## src/rtl/servio_arb_mux_pkg.sv

```systemverilog
// servio_arb_mux_pkg: FSM state encodings and beat-count helpers
// shared by the servio arbitrating memory mux and its arbiter.
package servio_arb_mux_pkg;

    localparam logic [1:0] ST_IDLE  = 2'd0;
    localparam logic [1:0] ST_ISSUE = 2'd1;
    localparam logic [1:0] ST_WAIT  = 2'd2;
    localparam logic [1:0] ST_ACK   = 2'd3;

    function automatic int lg2(input int v);
        return (v <= 1) ? 0 : $clog2(v);
    endfunction

    function automatic int beats_of(input int dw);
        return 32 / dw;
    endfunction

    function automatic int idx_w(input int n);
        return (n > 1) ? $clog2(n) : 1;
    endfunction

endpackage

```

## src/rtl/servio_arb_mux_if.sv

```systemverilog
// servio_arb_mux_if: Wishbone slave ports (NPORTS x 32-bit) plus the
// shared Avalon-MM memory port. slave = mux side, master = environment.
interface servio_arb_mux_if #(
    parameter int NPORTS = 4,
    parameter int MEM_DW = 8,
    parameter int AW     = 10
);
    logic [NPORTS*32-1:0] wb_adr;
    logic [NPORTS-1:0]    wb_cyc;
    logic [NPORTS-1:0]    wb_we;
    logic [NPORTS*32-1:0] wb_dat;
    logic [NPORTS*4-1:0]  wb_sel;
    logic [31:0]          wb_rdt;
    logic [NPORTS-1:0]    wb_ack;

    logic [AW-1:0]        avm_address;
    logic                 avm_read;
    logic                 avm_write;
    logic [MEM_DW-1:0]    avm_writedata;
    logic [MEM_DW/8-1:0]  avm_byteenable;
    logic                 avm_waitrequest;
    logic [MEM_DW-1:0]    avm_readdata;
    logic                 avm_readdatavalid;

    modport slave (
        input  wb_adr, wb_cyc, wb_we, wb_dat, wb_sel,
        output wb_rdt, wb_ack,
        output avm_address, avm_read, avm_write,
        output avm_writedata, avm_byteenable,
        input  avm_waitrequest, avm_readdata, avm_readdatavalid
    );

    modport master (
        output wb_adr, wb_cyc, wb_we, wb_dat, wb_sel,
        input  wb_rdt, wb_ack,
        input  avm_address, avm_read, avm_write,
        input  avm_writedata, avm_byteenable,
        output avm_waitrequest, avm_readdata, avm_readdatavalid
    );
endinterface

```

## src/rtl/servio_arb_mux_rr_arbiter.sv

```systemverilog
// servio_rr_arbiter: combinational round-robin pick of the first
// requester after i_ptr (wrapping). Ports: i_req, i_ptr -> o_gnt, o_idx, o_any.
module servio_rr_arbiter
    import servio_arb_mux_pkg::*;
#(
    parameter int NPORTS = 4,
    parameter int PW     = idx_w(NPORTS)
) (
    input  logic [NPORTS-1:0] i_req,
    input  logic [PW-1:0]     i_ptr,
    output logic [NPORTS-1:0] o_gnt,
    output logic [PW-1:0]     o_idx,
    output logic              o_any
);
    always_comb begin
        o_gnt = '0;
        o_idx = '0;
        o_any = 1'b0;
        for (int k = 1; k <= NPORTS; k++) begin
            if (!o_any && i_req[(int'(i_ptr) + k) % NPORTS]) begin
                o_any = 1'b1;
                o_idx = PW'((int'(i_ptr) + k) % NPORTS);
                o_gnt[(int'(i_ptr) + k) % NPORTS] = 1'b1;
            end
        end
    end
endmodule

```

## src/rtl/servio_arb_mux.sv

```systemverilog
// servio_arb_mux: round-robin mux of NPORTS Wishbone masters onto one
// Avalon-MM port; each 32-bit access is split into 32/MEM_DW beats.
// Ports: clk, reset (sync, active high), bus (servio_arb_mux_if.slave).
module servio_arb_mux
    import servio_arb_mux_pkg::*;
#(
    parameter int NPORTS     = 4,
    parameter int DATA_DEPTH = 1024,
    parameter int MEM_DW     = 8
) (
    input logic clk,
    input logic reset,
    servio_arb_mux_if.slave bus
);
    localparam int AW    = $clog2(DATA_DEPTH);
    localparam int BEATS = beats_of(MEM_DW);
    localparam int BW    = lg2(BEATS);
    localparam int OFS   = lg2(MEM_DW / 8);
    localparam int NB    = MEM_DW / 8;
    localparam int CW    = BW + 1;
    localparam int PW    = idx_w(NPORTS);

    logic [1:0]        r_state;
    logic [PW-1:0]     r_ptr;
    logic [PW-1:0]     r_gnt;
    logic [NPORTS-1:0] r_gnt_oh;
    logic [NPORTS-1:0] r_ack;
    logic [AW-1:0]     r_base;
    logic              r_we;
    logic [31:0]       r_dat;
    logic [3:0]        r_sel;
    logic [CW-1:0]     r_beat;
    logic [CW-1:0]     r_rcnt;
    logic [31:0]       r_rdata;

    logic [NPORTS-1:0] w_req;
    logic [NPORTS-1:0] w_gnt_oh;
    logic [PW-1:0]     w_gnt;
    logic              w_any;
    logic              w_issue;
    logic              w_acc;
    logic              w_last;
    logic              w_rv;
    logic [CW-1:0]     w_rcnt_nx;
    logic              w_done;

    // masking by ack keeps a held cyc from being re-granted in its ack cycle
    assign w_req = bus.wb_cyc & ~r_ack;

    servio_rr_arbiter #(
        .NPORTS(NPORTS),
        .PW    (PW)
    ) u_arb (
        .i_req(w_req),
        .i_ptr(r_ptr),
        .o_gnt(w_gnt_oh),
        .o_idx(w_gnt),
        .o_any(w_any)
    );

    assign w_issue = (r_state == ST_ISSUE);
    assign w_acc   = w_issue && !bus.avm_waitrequest;
    assign w_last  = (r_beat == CW'(BEATS - 1));

    // read beats may return while later beats are still being issued
    assign w_rv = bus.avm_readdatavalid
               && (r_rcnt != CW'(BEATS))
               && ((w_issue && !r_we) || r_state == ST_WAIT);
    assign w_rcnt_nx = r_rcnt + CW'(w_rv);
    assign w_done    = (w_rcnt_nx == CW'(BEATS));

    // low address bits select the beat within the 32-bit word
    assign bus.avm_address = w_issue
        ? ((r_base & ~AW'(BEATS - 1)) | AW'(r_beat)) : '0;
    assign bus.avm_read  = w_issue && !r_we;
    assign bus.avm_write = w_issue && r_we;
    assign bus.avm_writedata = (w_issue && r_we)
        ? r_dat[int'(r_beat)*MEM_DW +: MEM_DW] : '0;
    assign bus.avm_byteenable = (w_issue && r_we)
        ? r_sel[int'(r_beat)*NB +: NB] : '0;

    assign bus.wb_rdt = r_rdata;
    assign bus.wb_ack = r_ack;

    always_ff @(posedge clk) begin
        if (reset) begin
            r_state  <= ST_IDLE;
            r_ptr    <= PW'(NPORTS - 1);
            r_gnt    <= '0;
            r_gnt_oh <= '0;
            r_ack    <= '0;
            r_base   <= '0;
            r_we     <= 1'b0;
            r_dat    <= '0;
            r_sel    <= '0;
            r_beat   <= '0;
            r_rcnt   <= '0;
            r_rdata  <= '0;
        end else begin
            r_ack  <= '0;
            r_rcnt <= w_rcnt_nx;
            if (w_rv)
                r_rdata[int'(r_rcnt)*MEM_DW +: MEM_DW] <= bus.avm_readdata;
            unique case (r_state)
                ST_IDLE: begin
                    if (w_any) begin
                        r_gnt    <= w_gnt;
                        r_gnt_oh <= w_gnt_oh;
                        r_base   <= AW'(bus.wb_adr[int'(w_gnt)*32 +: 32] >> OFS);
                        r_we     <= bus.wb_we[w_gnt];
                        r_dat    <= bus.wb_dat[int'(w_gnt)*32 +: 32];
                        r_sel    <= bus.wb_sel[int'(w_gnt)*4 +: 4];
                        r_beat   <= '0;
                        r_rcnt   <= '0;
                        r_state  <= ST_ISSUE;
                    end
                end
                ST_ISSUE: begin
                    if (w_acc) begin
                        if (!w_last) begin
                            r_beat <= r_beat + CW'(1);
                        end else if (r_we || w_done) begin
                            r_ack   <= r_gnt_oh;
                            r_state <= ST_ACK;
                        end else begin
                            r_state <= ST_WAIT;
                        end
                    end
                end
                ST_WAIT: begin
                    if (w_done) begin
                        r_ack   <= r_gnt_oh;
                        r_state <= ST_ACK;
                    end
                end
                ST_ACK: begin
                    r_ptr   <= r_gnt;
                    r_state <= ST_IDLE;
                end
                default: r_state <= ST_IDLE;
            endcase
        end
    end
endmodule

```

## src/flat_wrapper.sv

```systemverilog
// flat-port wrapper written by rule: the top's interface ports become plain ports
module servio_arb_mux_flat import servio_arb_mux_pkg::*;
#(
    parameter int NPORTS     = 4,
    parameter int DATA_DEPTH = 1024,
    parameter int MEM_DW     = 8
)
  (clk, reset, bus_wb_adr, bus_wb_cyc, bus_wb_we, bus_wb_dat, bus_wb_sel, bus_wb_rdt, bus_wb_ack, bus_avm_address, bus_avm_read, bus_avm_write, bus_avm_writedata, bus_avm_byteenable, bus_avm_waitrequest, bus_avm_readdata, bus_avm_readdatavalid);
  servio_arb_mux_if #(.NPORTS(NPORTS), .MEM_DW(MEM_DW), .AW(10)) bus_i ();
  input logic clk;
  input logic reset;
  input wire logic [$bits(bus_i.wb_adr)-1:0] bus_wb_adr;
  input wire logic [$bits(bus_i.wb_cyc)-1:0] bus_wb_cyc;
  input wire logic [$bits(bus_i.wb_we)-1:0] bus_wb_we;
  input wire logic [$bits(bus_i.wb_dat)-1:0] bus_wb_dat;
  input wire logic [$bits(bus_i.wb_sel)-1:0] bus_wb_sel;
  output wire logic [$bits(bus_i.wb_rdt)-1:0] bus_wb_rdt;
  output wire logic [$bits(bus_i.wb_ack)-1:0] bus_wb_ack;
  output wire logic [$bits(bus_i.avm_address)-1:0] bus_avm_address;
  output wire logic [$bits(bus_i.avm_read)-1:0] bus_avm_read;
  output wire logic [$bits(bus_i.avm_write)-1:0] bus_avm_write;
  output wire logic [$bits(bus_i.avm_writedata)-1:0] bus_avm_writedata;
  output wire logic [$bits(bus_i.avm_byteenable)-1:0] bus_avm_byteenable;
  input wire logic [$bits(bus_i.avm_waitrequest)-1:0] bus_avm_waitrequest;
  input wire logic [$bits(bus_i.avm_readdata)-1:0] bus_avm_readdata;
  input wire logic [$bits(bus_i.avm_readdatavalid)-1:0] bus_avm_readdatavalid;
  assign bus_i.wb_adr = bus_wb_adr;
  assign bus_i.wb_cyc = bus_wb_cyc;
  assign bus_i.wb_we = bus_wb_we;
  assign bus_i.wb_dat = bus_wb_dat;
  assign bus_i.wb_sel = bus_wb_sel;
  assign bus_wb_rdt = bus_i.wb_rdt;
  assign bus_wb_ack = bus_i.wb_ack;
  assign bus_avm_address = bus_i.avm_address;
  assign bus_avm_read = bus_i.avm_read;
  assign bus_avm_write = bus_i.avm_write;
  assign bus_avm_writedata = bus_i.avm_writedata;
  assign bus_avm_byteenable = bus_i.avm_byteenable;
  assign bus_i.avm_waitrequest = bus_avm_waitrequest;
  assign bus_i.avm_readdata = bus_avm_readdata;
  assign bus_i.avm_readdatavalid = bus_avm_readdatavalid;
  servio_arb_mux #(.NPORTS(NPORTS), .DATA_DEPTH(DATA_DEPTH), .MEM_DW(MEM_DW)) u_core (.clk(clk), .reset(reset), .bus(bus_i));
endmodule
```

## config.mk

```make
export PLATFORM = ihp-sg13g2
export DESIGN_NAME = servio_arb_mux_flat
export DESIGN_NICKNAME = d
export VERILOG_FILES = /design/src/rtl/servio_arb_mux_pkg.sv /design/src/rtl/servio_arb_mux_if.sv /design/src/rtl/servio_arb_mux_rr_arbiter.sv /design/src/rtl/servio_arb_mux.sv /design/src/flat_wrapper.sv
export SDC_FILE = /design/constraint.sdc
export NUM_CORES = 1
export LEC_CHECK = 0
export ABC_AREA = 1
export ABC_CLOCK_PERIOD_IN_PS = 3150
export BUFFER_PORTS_ARGS = -buffer_cell sg13g2_buf_2
export CAP_MARGIN = 20
export CORE_AREA = 22 22 203 206
export DETAILED_ROUTE_END_ITERATION = 8
export DIE_AREA = 0 0 225 228
export HOLD_SLACK_MARGIN = 0.02
export PLACE_DENSITY = 0.63
export SETUP_SLACK_MARGIN = 0.15
export SYNTH_ARGS = -nofsm -noshare
export SYNTH_HDL_FRONTEND = slang
export SYNTH_HIERARCHICAL = 1
export SYNTH_SLANG_ARGS = --single-unit
```

## constraint.sdc

```tcl
create_clock -name clk -period 3.15 [get_ports clk]
set_clock_uncertainty 0.1 [all_clocks]
set_input_delay 0.1575 -clock clk [delete_from_list [all_inputs] [get_ports clk]]
set_output_delay 0.1575 -clock clk [all_outputs]
set_load 0.05 [all_outputs]
```

-- Word-level counts from Yosys, hierarchy flattened
Index checks and enable logic that the tools add are counted.
- register bits: 99
- output and inout port bits: 57
- logic and storage cells: 139
- $add $sub $neg: 7
- magnitude comparators: 9
- eq/ne operators: 11
- shift operators: 7
- muxes and demuxes: 55
- bitwise gates (word level): 10
- reduce and logical (&&, ||, !) cells: 28
- operators with widths (operator ; number):
    $shiftx A128 B8 Y10 ; 1
    $shiftx A128 B8 Y32 ; 1
    $neg A6 Y33 ; 1
    $shift A8 B33 Y32 const A ; 1
    $shiftx A8 B33 Y32 ; 1
    $bwmux W32 ; 1
    $mux W4 ; 8
    $shiftx A32 B7 Y8 ; 1
    $mux W1 ; 19
    $lt A3 B4 Y1 const B ; 4
    $mux W2 ; 8
    $shiftx A16 B5 Y4 ; 1
    $mux W3 ; 5
    $ge A3 B1 Y1 const B ; 4
    $logic_and A1 B1 Y1 ; 12
    $or A4 B4 Y4 ; 3
    $bmux W1 S2 ; 5
    $mux W10 ; 1
    $or A10 B3 Y10 ; 1
    $demux W1 S2 ; 4
    $mux W8 ; 1
    $ne A2 B2 Y1 const B ; 4
    $pmux W2 S4 ; 1
    $pmux W4 S2 ; 1
    23 further kinds ; 38

-- Depth between registers and ports, before layout
Gate-level depths: netlist of the first run.
- word-level depth: 18
- depth in mapped cells: 17
- gate-level depth less buffers: 15

-- Modules after synthesis
The synthesis of the first run kept the hierarchy.
- modules (own cells, without submodules) (module ; times used ; cells each ; area an instance (µm²)):
    servio_arb_mux ; 1 ; 749 ; 10696.1
    servio_rr_arbiter ; 1 ; 76 ; 613.3

-- Worst setup path after synthesis of the first run
Ideal clock, no wire load.
- path type: reg-to-reg
- from: register u_core.r_ack[1] (netlist: u_core/bus.wb_ack[1])
- to: register u_core.r_dat[27]
- library setup time: 126 ps
- arrival: 1511 ps
- required time: 2924 ps
- slack: 1413 ps
- stages on the path, launching flop included: 14
- buffers on the path: 2
- clock period less this slack: 1737 ps
- cell sequence: dfrbpq_1 nor2b_1 nand2_1 nand2_1 nand2_1 nand2_1 nor2_1 nand2_1 nand4_1 buf_2 buf_1 mux2_1 a22oi_1 a21oi_1
- cells in the longest elaborated chain, start to end: 16
- ends and longest elaborated chain (what ; RTL line ; text):
    start, declared ; servio_arb_mux.sv:27 ; logic [NPORTS-1:0] r_ack;
    start signal, assigned ; servio_arb_mux.sv:123 ; r_ack <= r_gnt_oh;
    start signal, assigned ; servio_arb_mux.sv:132 ; r_ack <= r_gnt_oh;
    $not A4 Y4 * ; servio_arb_mux.sv:48 ; assign w_req = bus.wb_cyc & ~r_ack;
    $and A4 B4 Y4 * ; servio_arb_mux.sv:48 ;
    via u_core.w_req[1] ; servio_arb_mux.sv:36 ; logic [NPORTS-1:0] w_req;
    $bmux W1 S2 ; servio_arb_mux_rr_arbiter.sv:20 ; if (!o_any && i_req[(int'(i_ptr) + k) % NPORTS]) begin
    $mux W1 (implied by the code) (2 in series) ; servio_arb_mux_rr_arbiter.sv:20 ;
    $mux W1 ; servio_arb_mux_rr_arbiter.sv:20 ;
    $logic_not A1 Y1 ; servio_arb_mux_rr_arbiter.sv:20 ;
    $logic_and A1 B1 Y1 ; servio_arb_mux_rr_arbiter.sv:20 ;
    $mux W1 ; servio_arb_mux_rr_arbiter.sv:20 ;
    $logic_not A1 Y1 ; servio_arb_mux_rr_arbiter.sv:20 ;
    $logic_and A1 B1 Y1 ; servio_arb_mux_rr_arbiter.sv:20 ;
    $mux W1 ; servio_arb_mux_rr_arbiter.sv:20 ;
    $logic_not A1 Y1 ; servio_arb_mux_rr_arbiter.sv:20 ;
    $logic_and A1 B1 Y1 ; servio_arb_mux_rr_arbiter.sv:20 ;
    $mux W2 * ; servio_arb_mux_rr_arbiter.sv:20 ;
    via u_core.w_gnt[0] ; servio_arb_mux.sv:38 ; logic [PW-1:0] w_gnt;
    $shiftx A128 B8 Y32 * ; servio_arb_mux.sv:111 ; r_dat <= bus.wb_dat[int'(w_gnt)*32 +: 32];
    end signal, assigned ; servio_arb_mux.sv:111 ;
    end, declared ; servio_arb_mux.sv:30 ; logic [31:0] r_dat;
The timed path passes the listed nets; every way through them passes the cells marked *. The select of a mux whose other input is x is not followed.
A chain may end at the register's enable or synchronous reset.

-- Final worst setup path of the first run
- from: register u_core.r_ptr[0]
- to: register u_core.r_dat[26]
- cells in the longest elaborated chain, start to end: 15
- ends and longest elaborated chain (what ; RTL line ; text):
    start, declared ; servio_arb_mux.sv:24 ; logic [PW-1:0] r_ptr;
    start signal, assigned ; servio_arb_mux.sv:88 ; r_ptr <= PW'(NPORTS - 1);
    start signal, assigned ; servio_arb_mux.sv:137 ; r_ptr <= r_gnt;
    $add A2 B1 Y2 ; servio_arb_mux_rr_arbiter.sv:20, servio_arb_mux_rr_arbiter.sv:22 ;
    $bmux W1 S2 ; servio_arb_mux_rr_arbiter.sv:20 ;
    $mux W1 (implied by the code) (2 in series) ; servio_arb_mux_rr_arbiter.sv:20 ;
    $mux W1 ; servio_arb_mux_rr_arbiter.sv:20 ;
    $logic_not A1 Y1 ; servio_arb_mux_rr_arbiter.sv:20 ;
    $logic_and A1 B1 Y1 ; servio_arb_mux_rr_arbiter.sv:20 ;
    $mux W1 ; servio_arb_mux_rr_arbiter.sv:20 ;
    $logic_not A1 Y1 ; servio_arb_mux_rr_arbiter.sv:20 ;
    $logic_and A1 B1 Y1 ; servio_arb_mux_rr_arbiter.sv:20 ;
    $mux W1 ; servio_arb_mux_rr_arbiter.sv:20 ;
    $logic_not A1 Y1 ; servio_arb_mux_rr_arbiter.sv:20 ;
    $logic_and A1 B1 Y1 ; servio_arb_mux_rr_arbiter.sv:20 ;
    $mux W2 * ; servio_arb_mux_rr_arbiter.sv:20 ;
    via u_core.w_gnt[0] ; servio_arb_mux.sv:38 ;
    $shiftx A128 B8 Y32 * ; servio_arb_mux.sv:111 ;
Marked as above.

==> metrics.md, run 1 <==
| Metric | Value |
|---|---|
| WL Metal4 | 244 um |
| Multi-input logic area | 0.005336 mm^2 |
| Iteration-0 DRC Markers | 261 |
| Total congestion overflow | 0 |
| CTS Buf Count | 17 |
| Synth warnings | 5 |
| Dominant cell by count in the synthesized netlist | a21oi_1 |
| Max-fanout violation count | 1 |
| Synth Register Bits | 97 |
| Final ANT Viol Nets | 0 |
| Clk root buf | buf_8 |
| Post-synthesis simple-gate area fraction | 0.1407 |
| Synth area leaders | dfrbpq_1 42%, a21oi_1 12%, o21ai_1 9.0%, mux2_1 6.6%, inv_1 5.8% |
| Worst reg2reg setup slack | 680 ps |
| Total Power | 0.005108 W |
| Worst slew pin tran | 313.5 ps |
| Area fraction in compound gates after synthesis | 0.2639 |
| Metal3 routed WL | 14.78 mm |
| Sequential Area | 0.004752 mm^2 |
| Maximum capacitance violations | 0 |
| CTS H-tree lvls | 4 |
| Die Ht | 228 um |
| GRT Total Usage | 0.07878 |
| Via-to-Cell Ratio | 5.237 |
| Hold path startpoint | bus_avm_readdatavalid |
| Static Leak | 1162 nW |
| Residual DRC | 0 |
| Most frequent cells after synthesis | 148 x a21oi_1, 120 x inv_1, 112 x o21ai_1 |
| Metal4 Use GR | 0 |
| Hold path depth | 5 |
| # rows | 48 |
| RePlAce Congestion | 0.6337 |
| Fin util | 0.4694 |
| CTS Buffer Depth | 2 |
| Worst setup EP type | flip-flop |
| Reg2Reg Capture Point | u_core/r_dat[26] |
| Postcts setup bufs | 0 |
| Share of cells above drive strength 1 | 0.2403 |
| RR Startpoint | u_core/r_ptr[0] |
| VDD IR-drop max | 4.396 mV |
| Fill cells | 2049 |
| Crit-path max FO | 8 |
| Setup Total Neg Slack | 0 ps |
| Hold Path Class | input pin to flip-flop |
| Clock Pin Slew Worst Setup and Hold Paths | 30 ps |
| Final Slew Violations | 0 |
| Routed len/inst | 24.58 um |
| Post-synth top flop | dfrbpq_1 |
| Routed Wire Length | 30.48 mm |
| Synth top area share | 0.4202 |
| Clock latency on the worst-skew pair | 300 ps |
| Initial antenna violation count | 0 |
| Global-route wire length before repair | 45.58 mm |
| Post-synth top area cell | dfrbpq_1 |
| Post-synthesis mux area share | 0.06578 |
| R2r worst-path depth | 14 |
| Grt Metal2 use | 0.1841 |
| Count of different cell masters after synthesis | 29 |
| XOR/XNOR Fraction of Synth Area | 0.001283 |
| FMAX | 404.6 MHz |
| Largest net degree at the start of global routing | 17 |
| CTS tree | done |
| Initial Utilization | 0.3454 |
| Crit path DAT | 2540 ps |
| Hold path endpoint | u_core/r_rcnt[1] |
| Tap Cells | 0 |
| Pwr/cell area | 332.4 mW/mm^2 |
| Post-DP HPWL | 25.57 mm |
| Core area | 0.03275 mm^2 |
| WL Metal2 | 15.46 mm |
| Final setup violation count | 0 |
| Placed cell count | 1199 |
| Detailed-router iteration count before antenna repair | 4 |
| Tmin final | 2471 ps |
| Avg Synthesized Cell Area | 13.71 um^2 |
| Routed vias | 6494 |
| I/O Buffers | 252 |
| Post-Layout Cell Count | 1240 |
| ANT cells | 0 |
| Syn Std Cell Area | 0.01131 mm^2 |
| Status | complete, but fails checks |
| Type of the worst setup path | flip-flop to flip-flop |
| Sequential area share after synthesis | 0.4202 |
| Die Span X | 225 um |
| GR Util Metal3 | 0.1362 |
| I/O pins | 349 |
| Worst EP required | 3220 ps |
| Final period utilization | 0.7846 |
| Failing checks | fanout limit |
| Num Clock Sinks | 97 |
| Final Net Count | 1519 |
| Area growth syn-to-layout | 35.88% |
| Worst slew margin | 0.8750 |
| Crit start category | flip-flop |
| Vias in the first global route | 6971 |
| Largest family of logic cells by synthesized area | compound AO/OA/AOI/OAI gates |
| Most Used Layer, Global Route | Metal2 |
| Setup repair after global routing missed its margin | no |
| Cells after synthesis | 825 |
| Die ar. | 0.05130 mm^2 |
| Final Hold Vio Count | 0 |
==> cells in the final DEF (no fill, tap or decap) <==
cell | synthesis | layout
and2_1 | 1 | 1
nand2_2 | 14 | 14
a21oi_2 | 1 | 1
dlygate4sd3_1 | 0 | 9
nand2b_1 | 45 | 45
a22oi_1 | 42 | 42
nor2b_2 | 4 | 4
a221oi_1 | 9 | 9
xnor2_1 | 1 | 1
buf_16 | 0 | 16
a21oi_1 | 148 | 148
mux2_1 | 41 | 41
or2_1 | 1 | 1
inv_1 | 120 | 135
a21o_1 | 2 | 2
buf_2 | 13 | 254
buf_1 | 39 | 82
nand2_1 | 42 | 42
o21ai_1 | 112 | 112
tiehi | 1 | 97
buf_8 | 3 | 1
nor2_2 | 3 | 3
nand4_1 | 3 | 3
dfrbpq_1 | 97 | 97
nand3_1 | 11 | 11
inv_2 | 2 | 2
nor2_1 | 49 | 49
nor2b_1 | 11 | 11
nor3_1 | 4 | 4
inv_4 | 3 | 3
==> routing by layer <==
layer | share of wire | vias to the layer above
Metal1 | - | 3566
Metal5 | 0 | -
Metal4 | 0.0080 | 0
Metal3 | 0.48 | 62
Metal2 | 0.51 | 2866
==> critical path, stage by stage (launching register included) <==
cell and delay, ps:
dfrbpq_1 260, buf_1 180, nand2_1 100, nand2_1 70, nand2_1 80, nor2_1 120
nand3_1 160, nand4_1 140, buf_1 110, buf_1 180, buf_1 230, buf_1 230
mux2_1 200, a22oi_1 110, a21oi_1 80
==> through the flow <==
stage               setup slack (ps)  hold WS [ps]  area [um^2]
finish                         678.7         60.32        15370
global route                   397.2         47.88        15370
CTS                            667.1         41.62        15370
detailed placement             689.0         177.9        14390
global placement               703.0         175.2        14390
floorplan                       1413         169.3        12010
==> power by group <==
group	internal, W	switching, W
registers	0.00208	0.000114
clock network	0.000774	0.000384
logic	0.000670	0.00108
total	0.00352	0.00158
==> flip-flops by register name, indices dropped and copies added (netlist names) <==
name / count
u_core/bus.wb_ack: 4
u_core/bus.wb_rdt: 32
u_core/r_base: 8
u_core/r_beat: 3
u_core/r_dat: 32
u_core/r_gnt: 2
u_core/r_gnt_oh: 4
u_core/r_ptr: 2
u_core/r_rcnt: 3
u_core/r_sel: 4
u_core/r_state: 2
u_core/r_we: 1
==> how the worst max path moves through the flow <==
stage                              start                to  slack [ps]  cells after the start
floorplan           u_core/bus.wb_ack[1]  u_core/r_dat[27]        1410                     13
global placement         u_core/r_ptr[0]  u_core/r_base[5]         700                     15
finish                   u_core/r_ptr[0]  u_core/r_dat[26]         680                     14
detailed placement       u_core/r_ptr[0]  u_core/r_dat[29]         690                     15
CTS                      u_core/r_ptr[0]  u_core/r_base[5]         670                     15
global route             u_core/r_ptr[0]  u_core/r_dat[29]         400                     15
==> layout make-up <==
cell class	count	area share
Multi-Input combinational cell	544	0.3472
Sequential cell	97	0.3092
Timing Repair Buffer	345	0.1982
Clock buffer	17	0.04875
Tie cell	97	0.04580
Inverter	125	0.04557
Clock inverter	15	0.005312
==> cell families after synthesis <==
logic type / after synthesis
xor+xnor: 1
simple gates: 188
compound gates: 314
flops: 97
other cells: 1
mux: 41
buf+inv: 183
==> repair_timing <==
action                                  CTS  global route
hold buffers                              9             0
hold endpoints to repair                 37             0
resized for setup                         0             0
endpoints found under the setup margin    0             0
No activity file was read; power rests on OpenSTA's default activity.
==> run 2: changes to the inputs <==
- ABC_CLOCK_PERIOD_IN_PS: 3150 -> 2400
- clock period: 3.15 -> 2.4 ns (I/O delays scaled with it)
==> metrics.md, run 2 (synthesized netlist as in run 1, its figures left out) <==
| Metric | Value |
|---|---|
| Status | complete, but fails checks |
| Failing checks | fanout limit |
| Final setup violation count | 0 |
| CTS H-tree lvls | 4 |
| Crit-path max FO | 8 |
| Clock latency on the worst-skew pair | 300 ps |
| Routed vias | 6614 |
| # rows | 48 |
| Iteration-0 DRC Markers | 292 |
| Pwr/cell area | 434.0 mW/mm^2 |
| Final period utilization | 0.8704 |
| Global-route wire length before repair | 46.73 mm |
| Final Hold Vio Count | 0 |
| Maximum capacitance violations | 0 |
| Crit path DAT | 2160 ps |
| CTS Buffer Depth | 2 |
| Type of the worst setup path | flip-flop to flip-flop |
| Setup repair after global routing missed its margin | no |
| CTS Buf Count | 17 |
| Via-to-Cell Ratio | 5.224 |
| Most Used Layer, Global Route | Metal2 |
| VDD IR-drop max | 9.323 mV |
| FMAX | 478.7 MHz |
| Most common cell after layout, fill and taps aside | buf_2 |
| Die Span X | 225 um |
| Final Net Count | 1545 |
| Initial Utilization | 0.3454 |
| Routed len/inst | 24.75 um |
| Clock Pin Slew Worst Setup and Hold Paths | 30 ps |
| Routed Wire Length | 31.33 mm |
| RR Startpoint | u_core/r_ptr[0] |
| Total congestion overflow | 0 |
| Die Ht | 228 um |
| Fill cells | 1991 |
| Vias in the first global route | 6853 |
| Die ar. | 0.05130 mm^2 |
| GR Util Metal3 | 0.1357 |
| Hold path depth | 5 |
| Max-fanout violation count | 1 |
| Detailed-router iteration count before antenna repair | 4 |
| Worst EP required | 2470 ps |
| RePlAce Congestion | 0.6273 |
| Core area | 0.03275 mm^2 |
| Worst slew margin | 0.9135 |
| Worst setup EP type | flip-flop |
| Share of cells above drive strength 1 | 0.2528 |
| R2r worst-path depth | 14 |
| Tap Cells | 0 |
| Clk root buf | buf_8 |
| Post-DP HPWL | 25.70 mm |
| Fin util | 0.4839 |
| Worst slew pin tran | 216.8 ps |
| Static Leak | 1150 nW |
| Area growth syn-to-layout | 40.10% |
| Metal4 Use GR | 0 |
| Hold path startpoint | bus_wb_adr[104] |
| Hold Path Class | input pin to flip-flop |
| I/O pins | 349 |
| Grt Metal2 use | 0.1950 |
| Setup Total Neg Slack | 0 ps |
| Hold path endpoint | u_core/r_base[8] |
| Tmin final | 2089 ps |
| Residual DRC | 0 |
| Largest net degree at the start of global routing | 17 |
| Final ANT Viol Nets | 0 |
| Commonest non-fill, non-tap cells in the layout | 268 x buf_2, 148 x a21oi_1, 135 x inv_1 |
| Reg2Reg Capture Point | u_core/r_we |
| GRT Total Usage | 0.08099 |
| CTS tree | done |
| ANT cells | 0 |
| Worst reg2reg setup slack | 310 ps |
| Initial antenna violation count | 0 |
| Crit start category | flip-flop |
| I/O Buffers | 252 |
| Final Slew Violations | 0 |
| Num Clock Sinks | 97 |
==> run 2: changes by cell type in the layout (fill, tap and decap cells not counted) <==
cell / before / now
dlygate4sd3_1: 9 / 26
buf_1: 82 / 70
buf_2: 254 / 268
buf_4: 0 / 1
buf_8: 1 / 7
nor2_1: 49 / 48
nor2_2: 3 / 4
==> run 2: through the flow <==
| stage | instance area (um^2) | hold WS (ps) | worst slack [ps] | std cells | power, W |
|---|---|---|---|---|---|
| 2_1_floorplan | 12010 | 157.5 | 662.8 | 921 | 0.004497 |
| 4_1_cts | 15810 | 20.15 | 186.4 | 1263 | 0.006914 |
| 6_report | 15850 | 28.25 | 311.0 | 1266 | 0.006878 |
| 3_3_place_gp | 14560 | 175.0 | 250.8 | 1205 | 0.005297 |
| 3_5_place_dp | 14560 | 177.9 | 209.2 | 1205 | 0.005331 |
| 5_1_grt | 15850 | 21.56 | 145.7 | 1266 | 0.007284 |
==> run 2: how the worst max path moves through the flow <==
stage | start | end | slack, ps | cells past startpoint
2_1_floorplan | u_core/bus.wb_ack[1] | u_core/r_dat[27] | 660 | 13
3_3_place_gp | u_core/r_ptr[0] | u_core/r_base[5] | 250 | 13
3_5_place_dp | u_core/r_ptr[0] | u_core/r_base[5] | 210 | 13
4_1_cts | u_core/r_ptr[0] | u_core/r_base[5] | 190 | 13
5_1_grt | u_core/r_ptr[0] | u_core/r_dat[31] | 150 | 16
6_report | u_core/r_ptr[0] | u_core/r_we | 310 | 14
==> run 2: timing repair <==
action,4_1_cts,5_1_grt
hold buffers,26,0
gates resized for setup,0,6
endpoints found under the setup margin,0,39
setup buffers,0,3
endpoints found under the hold margin,48,0
==> run 2: final cells by class <==
cell class	instances	area (um^2)	share of cell area
clock inverters	15	81.65	0.005152
tie cells	97	704.0	0.04442
multi-input cells	544	5340	0.3370
repair buffers	371	3520	0.2221
clock buffers	17	749.3	0.04729
flip-flops and latches	97	4752	0.2999
inverters	125	700.4	0.04419
==> run 2: report_power, final <==
part | switching, W | internal, W
Clock | 0.000511 | 0.00102
Sequential | 0.000159 | 0.00273
Combinational | 0.00145 | 0.00101
Total | 0.00212 | 0.00476
==> run 2: critical path, cell delays in order (launching register included) <==
cell      delay, ps
dfrbpq_1        240
buf_2           160
nand2_1          90
nand2_1          70
nand2_1          80
nor2_1          110
nand3_1         150
nand4_1          80
buf_2            90
buf_2           120
buf_1           160
buf_2           160
mux2_1          180
a22oi_1          90
a21oi_1          80
==> run 2: metal layers <==
| layer | up-vias | wire length [um] | share of wire |
|---|---|---|---|
| Metal5 | - | 0 | 0 |
| Metal4 | 0 | 533 | 0.017 |
| Metal3 | 86 | 14870 | 0.47 |
| Metal2 | 2906 | 15930 | 0.51 |
| Metal1 | 3622 | - | - |
==> run 3: changes to the inputs <==
- CTS_BUF_LIST: not set -> sg13g2_buf_4
==> metrics.md, run 3 (synthesized netlist as in run 1, its figures left out) <==
| Metric | Value |
|---|---|
| Maximum capacitance violations | 0 |
| Worst setup EP type | flip-flop |
| Max stage delay on crit path | 250 ps |
| GRT Total Usage | 0.08114 |
| Setup repair after global routing missed its margin | no |
| Die ar. | 0.05130 mm^2 |
| Delay-heaviest family, CP | buffers and inverters |
| FMAX | 474.8 MHz |
| Residual DRC | 0 |
| Clk root buf | buf_4 |
| Hold path depth | 4 |
| Setup Total Neg Slack | 0 ps |
| Crit path to | u_core/r_we |
| Routed len/inst | 24.76 um |
| CP max-delay cell | dfrbpq_1 |
| RePlAce Congestion | 0.6273 |
| Worst reg2reg setup slack | 290 ps |
| Final Slew Violations | 0 |
| CTS Buffer Depth | 2 |
| Placed cell count | 1205 |
| Initial antenna violation count | 0 |
| Final ANT Viol Nets | 0 |
| Failing checks | fanout limit |
| Clock latency on the worst-skew pair | 300 ps |
| Max-fanout violation count | 1 |
| Initial Utilization | 0.3454 |
| Status | complete, but fails checks |
| VDD IR-drop max | 4.819 mV |
| CTS Buf Count | 17 |
| Die Span X | 225 um |
| Worst EP required | 2480 ps |
| Crit start category | flip-flop |
| Share of cells above drive strength 1 | 0.2494 |
| Routed vias | 6791 |
| Largest net degree at the start of global routing | 17 |
| Critical path buffers and inverters | 5 |
| Routed Wire Length | 31.87 mm |
| Worst slew pin tran | 207.5 ps |
| RR Startpoint | u_core/r_ptr[0] |
| Post-Layout Cell Count | 1287 |
| ANT cells | 0 |
| Tap Cells | 0 |
| Global-route wire length before repair | 46.84 mm |
| Hold Path Class | input pin to flip-flop |
| Most common cell after layout, fill and taps aside | buf_2 |
| Clock Pin Slew Worst Setup and Hold Paths | 50 ps |
| I/O pins | 349 |
| CTS tree | done |
| Final setup violation count | 0 |
| CP cell instances | buf_2 -> nand2_1 -> nand2_1 -> nand2_1 -> nor2_1 -> nand3_1 -> nand4_1 -> buf_2 -> buf_2 -> buf_1 -> buf_2 -> mux2_1 -> a22oi_1 -> a21oi_1 |
| Detailed-router iteration count before antenna repair | 4 |
| Via-to-Cell Ratio | 5.277 |
| Type of the worst setup path | flip-flop to flip-flop |
| Die Ht | 228 um |
| Final Hold Vio Count | 0 |
| Post-DP HPWL | 25.70 mm |
| Final Net Count | 1566 |
| Core area | 0.03275 mm^2 |
| Reg2Reg Capture Point | u_core/r_we |
| Crit path DAT | 2180 ps |
| # rows | 48 |
| Pwr/cell area | 383.9 mW/mm^2 |
| Num Clock Sinks | 97 |
| Crit-path max FO | 8 |
| Area growth syn-to-layout | 38.71% |
| Commonest non-fill, non-tap cells in the layout | 269 x buf_2, 148 x a21oi_1, 135 x inv_1 |
| R2r worst-path depth | 14 |
| Crit. Startpoint | u_core/r_ptr[0] |
| Fin util | 0.4791 |
| Crit path top cell by count | buf_2 |
| I/O Buffers | 252 |
| CTS H-tree lvls | 4 |
| Final period utilization | 0.8775 |
| Worst slew margin | 0.9172 |
| Total congestion overflow | 0 |
| Static Leak | 1154 nW |
| Vias in the first global route | 6874 |
| Iteration-0 DRC Markers | 328 |
| Tmin final | 2106 ps |
| CP Depth | 14 |
-- run 3: cell types whose count changed in the layout (fill, tap and decap cells not counted), sizes merged --
cell,delta
dlygate4sd3,+21
-- run 3: where the power goes --
| group | total, W | switching, W | internal (W) |
|---|---|---|---|
| Combinational | 0.00249 | 0.00146 | 0.00103 |
| Sequential | 0.00287 | 0.000156 | 0.00272 |
| Clock | 0.000660 | 0.000381 | 0.000278 |
-- run 3: how the worst min path moves through the flow --
stage	from	end	slack, ps
after detailed placement	u_core/bus.wb_rdt[0]	u_core/bus.wb_rdt[0]	180
after CTS	bus_wb_dat[8]	u_core/r_dat[8]	20
final	bus_wb_dat[117]	u_core/r_dat[21]	40
after floorplan	bus_avm_readdata[0]	u_core/bus.wb_rdt[0]	160
after global routing	bus_wb_dat[117]	u_core/r_dat[21]	20
after global placement	u_core/bus.wb_rdt[29]	u_core/bus.wb_rdt[29]	180
-- run 3: timing repair --
action                     4_1_cts  5_1_grt
gates resized for setup          0        7
setup buffers                    0        3
hold endpoints to repair        54        8
hold buffers                    36       11
setup endpoints to repair        0       39
-- run 3: routing by layer --
metal / track usage / routed length, um / part of all wire / vias up
Metal5: 0 / 0 / 0 / -
Metal3: 0.1367 / 15030 / 0.47 / 127
Metal2: 0.1943 / 16080 / 0.50 / 3005
Metal1: - / - / - / 3659
Metal4: 0 / 759 / 0.024 / 0
-- run 3: per-stage QoR --
step | hold WS (ps) | worst slack (ps) | power (W) | area, um^2
floorplan | 157.5 | 662.8 | 0.004497 | 12010
global placement | 175.0 | 250.8 | 0.005297 | 14560
detailed placement | 177.9 | 209.2 | 0.005331 | 14560
CTS | 20.63 | 183.2 | 0.006034 | 15470
global route | 21.82 | 141.8 | 0.006421 | 15690
finish | 37.96 | 294.0 | 0.006023 | 15690
-- run 3: worst register-to-register path, stage delays in order (launching register included) --
cell	delay, ps
dfrbpq_1	250
buf_2	150
nand2_1	90
nand2_1	70
nand2_1	80
nor2_1	110
nand3_1	150
nand4_1	80
buf_2	90
buf_2	120
buf_1	160
buf_2	160
mux2_1	180
a22oi_1	100
a21oi_1	80
-- run 3: layout make-up --
type | count | area (um^2)
repair buffers | 392 | 3865
clock buffers | 17 | 246.8
inverters | 125 | 700.4
fillers | 1997 | 17060
clock inverters | 15 | 81.65
multi-input cells | 544 | 5340
flip-flops and latches | 97 | 4752
tie cells | 97 | 704.0
